===== src/rtl/alu_seq_pkg.sv =====
// rtl/alu_seq_pkg.sv - opcodes, FSM state encoding and flag bit positions for alu_seq_top
package alu_seq_pkg;

  localparam logic [5:0] OP_ADD = 6'b100000;
  localparam logic [5:0] OP_SUB = 6'b100010;
  localparam logic [5:0] OP_AND = 6'b100100;
  localparam logic [5:0] OP_OR  = 6'b100101;
  localparam logic [5:0] OP_XOR = 6'b100110;
  localparam logic [5:0] OP_NOR = 6'b100111;
  localparam logic [5:0] OP_SRL = 6'b000010;
  localparam logic [5:0] OP_SRA = 6'b000011;

  typedef enum logic [1:0] {
    WAIT_A  = 2'd0,
    WAIT_B  = 2'd1,
    WAIT_OP = 2'd2,
    SHOW    = 2'd3
  } state_t;

  // o_flags = {zero, negative, carry, overflow}
  localparam int FLAG_ZERO  = 3;
  localparam int FLAG_NEG   = 2;
  localparam int FLAG_CARRY = 1;
  localparam int FLAG_OVF   = 0;

endpackage


===== src/rtl/btn_conditioner.sv =====
// rtl/btn_conditioner.sv - two-flop synchroniser, debounce counter and rising-edge pulse
module btn_conditioner #(
  parameter int DEBOUNCE_CYCLES = 100000
) (
  input  logic clock,
  input  logic reset,
  input  logic i_btn,
  output logic o_level,
  output logic o_pulse
);

  localparam int CW = $clog2(DEBOUNCE_CYCLES + 1);
  localparam logic [CW-1:0] CNT_LAST = CW'(DEBOUNCE_CYCLES - 1);

  logic          sync_1;
  logic          sync_2;
  logic          level_q;
  logic [CW-1:0] cnt;

  always_ff @(posedge clock or posedge reset) begin
    if (reset) begin
      sync_1  <= 1'b0;
      sync_2  <= 1'b0;
      o_level <= 1'b0;
      level_q <= 1'b0;
      o_pulse <= 1'b0;
      cnt     <= '0;
    end else begin
      sync_1  <= i_btn;
      sync_2  <= sync_1;
      level_q <= o_level;
      o_pulse <= o_level & ~level_q;
      // The level flips only after an unbroken run of disagreeing samples.
      if (sync_2 == o_level) begin
        cnt <= '0;
      end else if (cnt == CNT_LAST) begin
        o_level <= sync_2;
        cnt     <= '0;
      end else begin
        cnt <= cnt + CW'(1);
      end
    end
  end

endmodule


===== src/rtl/alu_seq_top.sv =====
// rtl/alu_seq_top.sv - board ALU sequenced by a debounced ENTER button, with CLEAR,
// status flags, opcode-error detection and optional result chaining.
module alu_seq_top
  import alu_seq_pkg::*;
#(
  parameter int N_BITS          = 8,
  parameter int DEBOUNCE_CYCLES = 100000,
  parameter bit CHAIN           = 1'b1
) (
  input  logic              clock,
  input  logic              reset,
  input  logic [N_BITS-1:0] i_SWs,
  input  logic              i_btn_enter,
  input  logic              i_btn_clear,
  output logic [N_BITS-1:0] o_led,
  output logic [3:0]        o_flags,
  output logic              o_err,
  output logic [1:0]        o_state
);

  localparam int MSB = N_BITS - 1;

  logic              enter_pulse;
  logic              enter_level;
  logic              clear_pulse;
  logic              clear_level;
  logic              enter_go;
  state_t            state;
  state_t            state_next;
  logic [N_BITS-1:0] reg_a;
  logic [N_BITS-1:0] reg_b;
  logic [5:0]        reg_op;
  logic [5:0]        sw_op;
  logic [5:0]        alu_op;
  logic [N_BITS:0]   wide;
  logic [N_BITS-1:0] alu_res;
  logic [3:0]        alu_flags;
  logic              alu_c;
  logic              alu_v;
  logic              alu_err;

  btn_conditioner #(.DEBOUNCE_CYCLES(DEBOUNCE_CYCLES)) u_enter (
    .clock   (clock),
    .reset   (reset),
    .i_btn   (i_btn_enter),
    .o_level (enter_level),
    .o_pulse (enter_pulse)
  );

  btn_conditioner #(.DEBOUNCE_CYCLES(DEBOUNCE_CYCLES)) u_clear (
    .clock   (clock),
    .reset   (reset),
    .i_btn   (i_btn_clear),
    .o_level (clear_level),
    .o_pulse (clear_pulse)
  );

  // CLEAR wins: an ENTER edge while CLEAR is down is dropped.
  assign enter_go = enter_pulse & enter_level & ~clear_level;
  assign sw_op    = 6'(i_SWs);
  assign alu_op   = (state == WAIT_OP) ? sw_op : reg_op;
  assign o_state  = state;

  always_ff @(posedge clock or posedge reset) begin
    if (reset) state <= WAIT_A;
    else       state <= state_next;
  end

  always_comb begin
    state_next = state;
    if (clear_pulse) begin
      state_next = WAIT_A;
    end else if (enter_go) begin
      case (state)
        WAIT_A:  state_next = WAIT_B;
        WAIT_B:  state_next = WAIT_OP;
        WAIT_OP: state_next = SHOW;
        SHOW:    state_next = CHAIN ? WAIT_B : WAIT_A;
      endcase
    end
  end

  always_comb begin
    wide    = '0;
    alu_res = '0;
    alu_c   = 1'b0;
    alu_v   = 1'b0;
    alu_err = 1'b0;
    case (alu_op)
      OP_ADD: begin
        wide    = {1'b0, reg_a} + {1'b0, reg_b};
        alu_res = wide[MSB:0];
        alu_c   = wide[N_BITS];
        alu_v   = (reg_a[MSB] == reg_b[MSB]) && (alu_res[MSB] != reg_a[MSB]);
      end
      OP_SUB: begin
        wide    = {1'b0, reg_a} - {1'b0, reg_b};
        alu_res = wide[MSB:0];
        alu_c   = wide[N_BITS];
        alu_v   = (reg_a[MSB] != reg_b[MSB]) && (alu_res[MSB] != reg_a[MSB]);
      end
      OP_AND:  alu_res = reg_a & reg_b;
      OP_OR:   alu_res = reg_a | reg_b;
      OP_XOR:  alu_res = reg_a ^ reg_b;
      OP_NOR:  alu_res = ~(reg_a | reg_b);
      // Over-range shift amounts saturate to 0 / sign fill by operator semantics.
      OP_SRL:  alu_res = reg_a >> reg_b;
      OP_SRA:  alu_res = $unsigned($signed(reg_a) >>> reg_b);
      default: alu_err = 1'b1;
    endcase
    alu_flags = '0;
    if (!alu_err) begin
      alu_flags[FLAG_ZERO]  = (alu_res == '0);
      alu_flags[FLAG_NEG]   = alu_res[MSB];
      alu_flags[FLAG_CARRY] = alu_c;
      alu_flags[FLAG_OVF]   = alu_v;
    end
  end

  always_ff @(posedge clock or posedge reset) begin
    if (reset) begin
      reg_a   <= '0;
      reg_b   <= '0;
      reg_op  <= '0;
      o_led   <= '0;
      o_flags <= '0;
      o_err   <= 1'b0;
    end else if (clear_pulse) begin
      reg_a   <= '0;
      reg_b   <= '0;
      reg_op  <= '0;
      o_led   <= '0;
      o_flags <= '0;
      o_err   <= 1'b0;
    end else if (enter_go) begin
      case (state)
        WAIT_A:  reg_a <= i_SWs;
        WAIT_B:  reg_b <= i_SWs;
        WAIT_OP: begin
          reg_op  <= sw_op;
          o_led   <= alu_res;
          o_flags <= alu_flags;
          o_err   <= alu_err;
        end
        SHOW:    if (CHAIN) reg_a <= o_led;
      endcase
    end
  end

endmodule


===== config.mk =====
export PLATFORM = asap7
export DESIGN_NAME = alu_seq_top
export DESIGN_NICKNAME = d
export VERILOG_FILES = /design/src/rtl/alu_seq_pkg.sv /design/src/rtl/btn_conditioner.sv /design/src/rtl/alu_seq_top.sv
export SDC_FILE = /design/constraint.sdc
export NUM_CORES = 1
export LEC_CHECK = 0
export BUFFER_PORTS_ARGS = -buffer_cell BUFx2_ASAP7_75t_R
export CAP_MARGIN = 10
export CORE_MARGIN = 0.5
export CORE_UTILIZATION = 55
export CORNER = WC
export CTS_CLUSTER_DIAMETER = 5
export DETAILED_ROUTE_END_ITERATION = 12
export PLACE_DENSITY = 0.72
export SYNTH_ARGS = -nofsm -noshare
export SYNTH_HDL_FRONTEND = slang
export SYNTH_SLANG_ARGS = --single-unit

===== constraint.sdc =====
# times in ps, capacitances in fF
create_clock -name clock -period 1040 [get_ports clock]
set_input_delay 312 -clock clock [delete_from_list [all_inputs] [get_ports clock]]
set_output_delay 312 -clock clock [all_outputs]
set_load 5 [all_outputs]

# After elaboration in Yosys (flattened, before gate mapping)
# Index checks and enable logic that the tools add are counted.
# classes
addsub	4
n_eq_ne	19
shifts	2
n_mux	30
bitwise	13
reduce_logical	15
# op_table
cell	count
$mux W17	4
$mux W8	8
$pmux W8 S8	1
$eq A6 B6 Y1 const B	6
$add A17 B1 Y17 const B	2
$eq A17 B17 Y1 const B	2
$mux W6	3
$mux W4	4
$pmux W8 S2	1
$eq A6 B2 Y1 const B	2
$reduce_and A2 Y1	5
$add A8 B8 Y9	1
$sub A8 B8 Y9	1
$and A8 B8 Y8	1
$logic_not A8 Y1	1
$not A8 Y8	1
$or A8 B8 Y8	1
$reduce_or A8 Y1	1
$shr A8 B8 Y8	1
$sshr A8 B8 Y8	1
$xor A8 B8 Y8	1
$pmux W2 S3	1
$reduce_bool A2 Y1	3
$not A1 Y1	5
12 further kinds	26
# word_totals
register_bits	81
inputBits	12
output_inout_bits	15
wordCells	102

# Logic depth before layout (Yosys ltp)
# Gate-level depths: netlist of the first run.
# logic_depth
ltp_word	9
depth_mapped	18
ltp_nobuf	15

# Modules after synthesis
# From an unflattened synthesis of the first run, not the netlist that was laid out.
# hier_totals
hier_cells	678
area_unflattened_um2	87.859
# by_module_without_submodules
mod	n_inst	cells_per_inst	area_per_inst_um2	seq_area_each_um2
alu_seq_top	1	492	57.241	13.647
btn_conditioner	2	93	15.309	8.340

# Worst setup path before layout of the first run
# No wires, ideal clock.
# synth_path
kind	flip-flop to flip-flop
from	reg reg_b[0]
to	reg o_flags[3]
setup_time_ps	39.5
arrival_ps	846.3
t_required_ps	1000.5
slack_ps	154.2
stages_incl_launch_ff	17
n_path_buf	3
synth_period_minus_slack_ps	885.8
cell_sequence	DFFASRHQNx1 -> BUFx2 -> BUFx2 -> BUFx2 -> INVx1 -> AND2x2 -> FAx1 -> FAx1 -> NOR2x1 -> MAJx2 -> OA21x2 -> AO33x2 -> AO221x1 -> OR4x1 -> OR5x1 -> OR5x1 -> OAI22x1
# synth_between
elab_chain_len	8
elab_cells_between_ends	14
cone_classes	2 x add/sub; 2 x shift; 5 x mux; 4 x bitwise; 1 x reduce/logical
# synth_lines
item	line_no	text
start: declaration	alu_seq_top.sv:31	logic [N_BITS-1:0] reg_b;
start signal: assignment	alu_seq_top.sv:138	WAIT_B: reg_b <= i_SWs;
branches (longest 2 deep; another with $sub A8 B8 Y9)	-	
$pmux W8 S8 (*)	alu_seq_top.sv:89	case (alu_op)
$logic_not A8 Y1 (*)	alu_seq_top.sv:113	alu_flags[FLAG_ZERO] = (alu_res == '0);
$mux W4 (*)	alu_seq_top.sv:112	if (!alu_err) begin
$mux W4 (*)	alu_seq_top.sv:136	case (state)
$mux W4 (*)	alu_seq_top.sv:135	end else if (enter_go) begin
$mux W4 (*)	alu_seq_top.sv:128	end else if (clear_pulse) begin
end signal: assignment	alu_seq_top.sv:142	o_flags <= alu_flags;
end: declaration	alu_seq_top.sv:16	output logic [3:0] o_flags,
# Mark *: on every way between the ends. The select of a mux whose other input is x is not followed.
# A chain may end at the register's enable or synchronous reset.

# Worst setup path in the final report of the first run
# layout_path
from	reg reg_a[1]
to	reg o_flags[3]
# layout_between
elab_chain_len	8
elab_cells_between_ends	14
cone_classes	2 x add/sub; 2 x shift; 5 x mux; 4 x bitwise; 1 x reduce/logical
# layout_lines
item	line_no	text
start: declaration	alu_seq_top.sv:30	logic [N_BITS-1:0] reg_a;
start signal: assignment	alu_seq_top.sv:137	WAIT_A: reg_a <= i_SWs;
start signal: assignment	alu_seq_top.sv:145	SHOW: if (CHAIN) reg_a <= o_led;
branches (longest 2 deep; another with $sub A8 B8 Y9)	-	
$pmux W8 S8 (*)	alu_seq_top.sv:89	
$logic_not A8 Y1 (*)	alu_seq_top.sv:113	
$mux W4 (*)	alu_seq_top.sv:112	
$mux W4 (*)	alu_seq_top.sv:136	
$mux W4 (*)	alu_seq_top.sv:135	
$mux W4 (*)	alu_seq_top.sv:128	
# Marks and branches as above.

==> flow_summary.yaml, run 1 <==
status:
  status: "completed"
pwr:
  power_density_nw_per_um2: 1060
  ir_drop_v: 0.000660
  p_leak_nw: 1110
  finalPower_mw: 0.0955
setup_path:
  start_kind: "register"
  cp_max_fo: 6
  crit_slowest_cell: "DFFASRHQNx1"
  path_cells: "INVx1 > FAx1 > INVx1 > FAx1 > INVx1 > FAx1 > XNOR2x2 > AO32x1 > OR5x1 > AO221x1 > OR5x1 > OR5x1 > OAI22x1"
  end_kind: "register"
  path_class: "reg -> reg"
  cp.required_ps: 1100
  critPathBufInv: 3
  critical-path-top-delay-family: "simple AND/OR/NAND/NOR gates"
  worstPathArrival_ps: 909
  slowest_delay_ps: 141
die:
  row_count: 45
  die_height_um: 13.4
  dieArea_um2: 180
  coreArea_um2: 150
  start_util_pct: 56.5
  ios: 27
  die_w_um: 13.4
sta:
  hold_viol: 0
  finalSetupTns_ps: 0
  fmax_ghz: 1.18
  setup_viol: 0
  rsz0062_at_grt: "no"
  period_minus_slack_ps: 849
  drv_slew: 0
  period_share_pct: 81.6
  finalClockSkew_ps: 7.15
  setup_ws_ps: 191
  slew_headroom_pct: 17.2
  worst_pin_slew_ps: 265
grt:
  grt_pass1_vias: 5755
  grt_overflow: 0
  grt_max_degree: 54
  grt_pass1_wl_um: 2790
  grt_usage_pct: 12.0
synth:
  ys_warn_count: 1
  ys.flop_type: "DFFASRHQNx1"
  synth.distinct_cells: 40
  ys_seq_area_share_pct: 35.7
  synth.most_common_cell: "DFFASRHQNx1"
  synthTopCellsByArea: "DFFASRHQNx1 36%, OA211x2 6.5%, NAND2x1 6.4%"
  synthArstFlopShare_pct: 100
  yosys.area.top_type: "DFFASRHQNx1"
  syn_area_per_cell_um2: 0.130
  yosysTopAreaCellShare_pct: 35.7
  synth.top_cells.by_count: "80 x DFFASRHQNx1, 62 x NAND2x1, 61 x INVx1"
  synth_cells: 655
  ys_ff_latch: 80
  netlist_area_um2: 84.9
cts:
  clk_latency_ps: 95
  tritoncts: "done"
  cts_max_level: 3
  cts.sinks: 80
  root_buffer: "BUFx4"
  post_cts_resized: 0
  cts_setup_buffers: 0
  ctsHoldBuffers: 0
  clk_pin_slew_ps: 40
  cts_buffers: 9
  cts.path.max_buffers: 2
layout:
  diodes: 0
  layout.nets: 728
  seq_area_um2: 30.3
  postLayoutCellArea_um2: 89.9
  drive_gt1_share_pct: 31.1
  multiInputGateArea_um2: 46.5
  synthToLayoutAreaGrowth_pct: 5.84
  n_fill_cell: 835
placement:
  hpwl_um: 1270
  routabilityCongestion: 0.588
  placed_area_um2: 88.1
  pre_cts_ws_ps: 155
  io_buffer_count: 26
detailed_routing:
  wire_per_inst_um: 2.15
  drc: 0
  via_per_inst: 7.91
  dr.pass1.iters: 4
  routed_wl_um: 1730
  num_vias: 6379
  ant_nets: 0
  drt_iter0_drc: 220
job:
  cap_violations: 0
hold_path:
  hold_class: "reg -> reg"
## where the power goes
group          switching (mW)  internal (mW)
Clock                  0.0257         0.0201
Combinational         0.00459        0.00180
Sequential           0.000692         0.0416
## registers in the layout, indices dropped and copies added, names as in the netlist, 2 cells and up
signal	cells
o_led	8
reg_b	8
reg_a	8
o_state	2
u_enter.cnt	17
u_clear.cnt	17
reg_op	6
o_flags	3
## area by class of cell
class | instances | share of cell area [%]
sequential | 80 | 33.7
clock buffer | 11 | 1.44
inverter | 65 | 3.31
tap | 90 | 2.92
multi-input combinational | 445 | 51.7
timing repair buffer | 30 | 2.43
clock inverter | 5 | 0.519
tie | 80 | 3.89
## layout by cell type (no fill, tap or decap), drive strengths merged, types with 6 or more instances in the layout
master	count
AND2	36
AND3	49
AND4	18
AND5	6
AO21	40
AO221	6
BUF	41
DFFASRHQN	80
INV	70
MAJ	14
NAND2	62
NOR2	24
OA21	24
OA211	47
OAI21	9
OR2	19
OR3	20
OR4	11
OR5	7
TIEHI	80
XNOR2	7
XOR2	12
## final timing paths
check	cells after the start	slack, ps	end	from
setup / recovery	13	191	o_flags[3]	reg_a[1]
hold / removal	1	64	u_clear.sync_2	u_clear.sync_1
setup reg to reg	13	191	o_flags[3]	reg_a[1]
hold reg to reg	1	64	u_clear.sync_2	u_clear.sync_1
max in group asynchronous	3	571	o_state[0]	reset
min in group asynchronous	2	269	u_clear.sync_1	reset
## worst register-to-register path: stages (launching register included)
cell	delay, ps
DFFASRHQNx1	141
INVx1	49
FAx1	42
INVx1	30
FAx1	50
INVx1	34
FAx1	59
XNOR2x2	72
AO32x1	44
OR5x1	59
AO221x1	55
OR5x1	75
OR5x1	79
OAI22x1	25
## per-layer routing
layer / up-vias / track usage, % / wire length [um]
M3: 468 / 25.3 / 913
M1: 2303 / - / -
M7: - / 0 / 0
M6: 0 / 0 / 0
M5: 0 / 2.55 / 32
M4: 45 / 3.22 / 177
M2: 3563 / 27.4 / 609
## cell families (layout without fill, tap and decap cells)
logic type      count (synthesis)  in the layout  synth area share (%)
simple gates                  253            253                  27.1
xor+xnor                       19             19                  3.59
compound gates                154            154                  20.7
buf+inv                       129            111                  9.48
fa+ha+maj                      19             19                  3.37
other cells                     1             80                0.0515
flops                          80             80                  35.7
## per-stage QoR
step	util, %	std cells	hold slack, ps
CTS	59.8	806	64.2
floorplan	-	734	67.2
detailed placement	58.6	790	68.6
global route	59.8	806	66.4
global placement	58.6	790	67.7
finish	59.8	806	63.6
Note: power is estimated with default switching activity, not from simulation.
==> inputs of run 2 (changes only) <==
--- a/config.mk
+++ b/config.mk
@@ -12,7 +12,7 @@
 export CORNER = WC
 export CTS_CLUSTER_DIAMETER = 5
 export DETAILED_ROUTE_END_ITERATION = 12
-export PLACE_DENSITY = 0.72
+export PLACE_DENSITY = 0.75
 export SYNTH_ARGS = -nofsm -noshare
 export SYNTH_HDL_FRONTEND = slang
 export SYNTH_SLANG_ARGS = --single-unit
==> constraint.sdc (replaced) <==
# times in ps, capacitances in fF
create_clock -name clock -period 723 [get_ports clock]
set_input_delay 216.9 -clock clock [delete_from_list [all_inputs] [get_ports clock]]
set_output_delay 216.9 -clock clock [all_outputs]
set_load 5 [all_outputs]
==> flow_summary.yaml, run 2 (synthesized netlist as in run 1, its figures left out) <==
status:
  status: "finished, violations left"
  violations: "negative setup slack"
cts:
  cts_buffers: 9
  clk_pin_slew_ps: 45
  ctsHoldBuffers: 0
  cts.sinks: 80
  tritoncts: "done"
  clk_latency_ps: 99
  root_buffer: "BUFx4"
  cts_max_level: 3
  cts.path.max_buffers: 2
pwr:
  ir_drop_v: 0.000795
  p_leak_nw: 1240
  power_density_nw_per_um2: 1450
setup_path:
  end_kind: "register"
  start_kind: "register"
  worstPathArrival_ps: 828
  path_class: "reg -> reg"
  path_cells: "NOR2x2 > FAx1 > INVx1 > FAx1 > INVx1 > FAx1 > XNOR2x2 > AO32x1 > OR5x1 > AO221x1 > OR5x1 > OR5x1 > OAI22x1"
  cp_max_fo: 4
  crit_slowest_cell: "DFFASRHQNx1"
  reg2regPathDepth: 13
  slowest_delay_ps: 122
  cp.required_ps: 787
layout:
  multiInputGateArea_um2: 46.6
  diodes: 0
  postLayoutCellArea_um2: 95.5
  n_fill_cell: 795
  reg.largest.list: "u_clear.cnt: 17 flops, u_enter.cnt: 17 flops"
  final_common_cell: "BUFx2"
  drive_gt1_share_pct: 37.5
  layout.nets: 796
  seq_area_um2: 30.3
  synthToLayoutAreaGrowth_pct: 12.5
  mostFrequentLayoutCells: "90 x BUFx2, 80 x DFFASRHQNx1, 80 x TIEHIx1, 62 x NAND2x1, 58 x INVx1"
die:
  die_w_um: 13.4
  start_util_pct: 56.5
  row_count: 45
  dieArea_um2: 180
  ios: 27
  coreArea_um2: 150
  die_height_um: 13.4
grt:
  grt_overflow: 0
  grt_pass1_wl_um: 2970
  grt_pass1_vias: 5986
  grt_usage_pct: 13.0
  grt_max_degree: 57
sta:
  rsz0062_at_grt: "yes"
  fmax_ghz: 1.31
  period_minus_slack_ps: 765
  setup_ws_ps: -41.6
  slew_headroom_pct: 17.3
  hold_viol: 0
  drv_slew: 0
  setup_viol: 1
  finalClockSkew_ps: 8.43
  period_share_pct: 106
  hold_slack_ps: 61.1
  worst_pin_slew_ps: 265
detailed_routing:
  routed_wl_um: 1860
  dr.pass1.iters: 4
  m2Wirelength_um: 657
  wl_m3_um: 872
  num_vias: 6792
  wire_per_inst_um: 2.12
  drt_iter0_drc: 223
  ant_nets: 0
  via_per_inst: 7.77
  drc: 0
  m4_length_um: 283
placement:
  pre_cts_ws_ps: -48.7
  io_buffer_count: 26
  placed_area_um2: 93.2
  routabilityCongestion: 0.638
  hpwl_um: 1380
hold_path:
  min_path_cells: 1
  hold_class: "reg -> reg"
job:
  cap_violations: 0
## run 2: final timing paths
| path | slack, ps | endpoint | startpoint |
|---|---|---|---|
| max in group asynchronous | 390 | u_clear.cnt[4] | reset |
| setup / recovery | -42 | o_flags[3] | reg_a[0] |
| min in group asynchronous | 179 | reg_op[3] | reset |
| hold / removal | 61 | u_clear.sync_2 | u_clear.sync_1 |
| hold reg to reg | 61 | u_clear.sync_2 | u_clear.sync_1 |
| setup reg to reg | -42 | o_flags[3] | reg_a[0] |
## run 2: critical path: cells and delay by family (launching register included)
kind            cells  cell delay (ps)
fa+ha+maj           3              126
simple gates        4              232
flops               1              122
compound gates      3              123
xor+xnor            1               67
buf+inv             2               58
## run 2: through the flow
step	setup TNS, ps	instances	util, %	power, mW
after detailed placement	-48.7	856	62.0	0.0736
after global routing	-69.5	874	63.6	0.143
after CTS	-38.5	874	63.6	0.139
final	-41.6	874	63.6	0.139
after global placement	-42.2	856	62.0	0.0735
after floorplan	-82.8	734	-	0.0708
## run 2: per-layer routing
| metal | vias to the layer above | part of all wire (%) | global-route usage [%] |
|---|---|---|---|
| M1 | 2439 | - | - |
| M2 | 3717 | 35 | 32.4 |
| M3 | 580 | 47 | 24.0 |
| M4 | 54 | 15 | 4.96 |
| M5 | 2 | 2.1 | 2.66 |
| M6 | 0 | 0.054 | 0 |
| M7 | - | 0 | 0 |
## run 2: area by class of cell
class	instances	share of cell area (%)
Inverter	65	3.16
Clock inverter	6	1.08
Tie cell	80	3.66
Tap cell	90	2.75
Clock buffer	10	1.14
Sequential cell	80	31.8
Multi-Input combinational cell	445	48.8
Timing Repair Buffer	98	7.66
## run 2: report_power, final
part / internal (mW) / switching, mW
Sequential: 0.0597 / 0.000873
Clock: 0.0255 / 0.0413
Combinational: 0.00303 / 0.00698
Total: 0.0883 / 0.0491
## run 2: repair_timing
action                     4_1_cts  5_1_grt
setup endpoints to repair        1        1
setup buffers                    2        0
pin swaps                        2        0
resized for setup                1        0
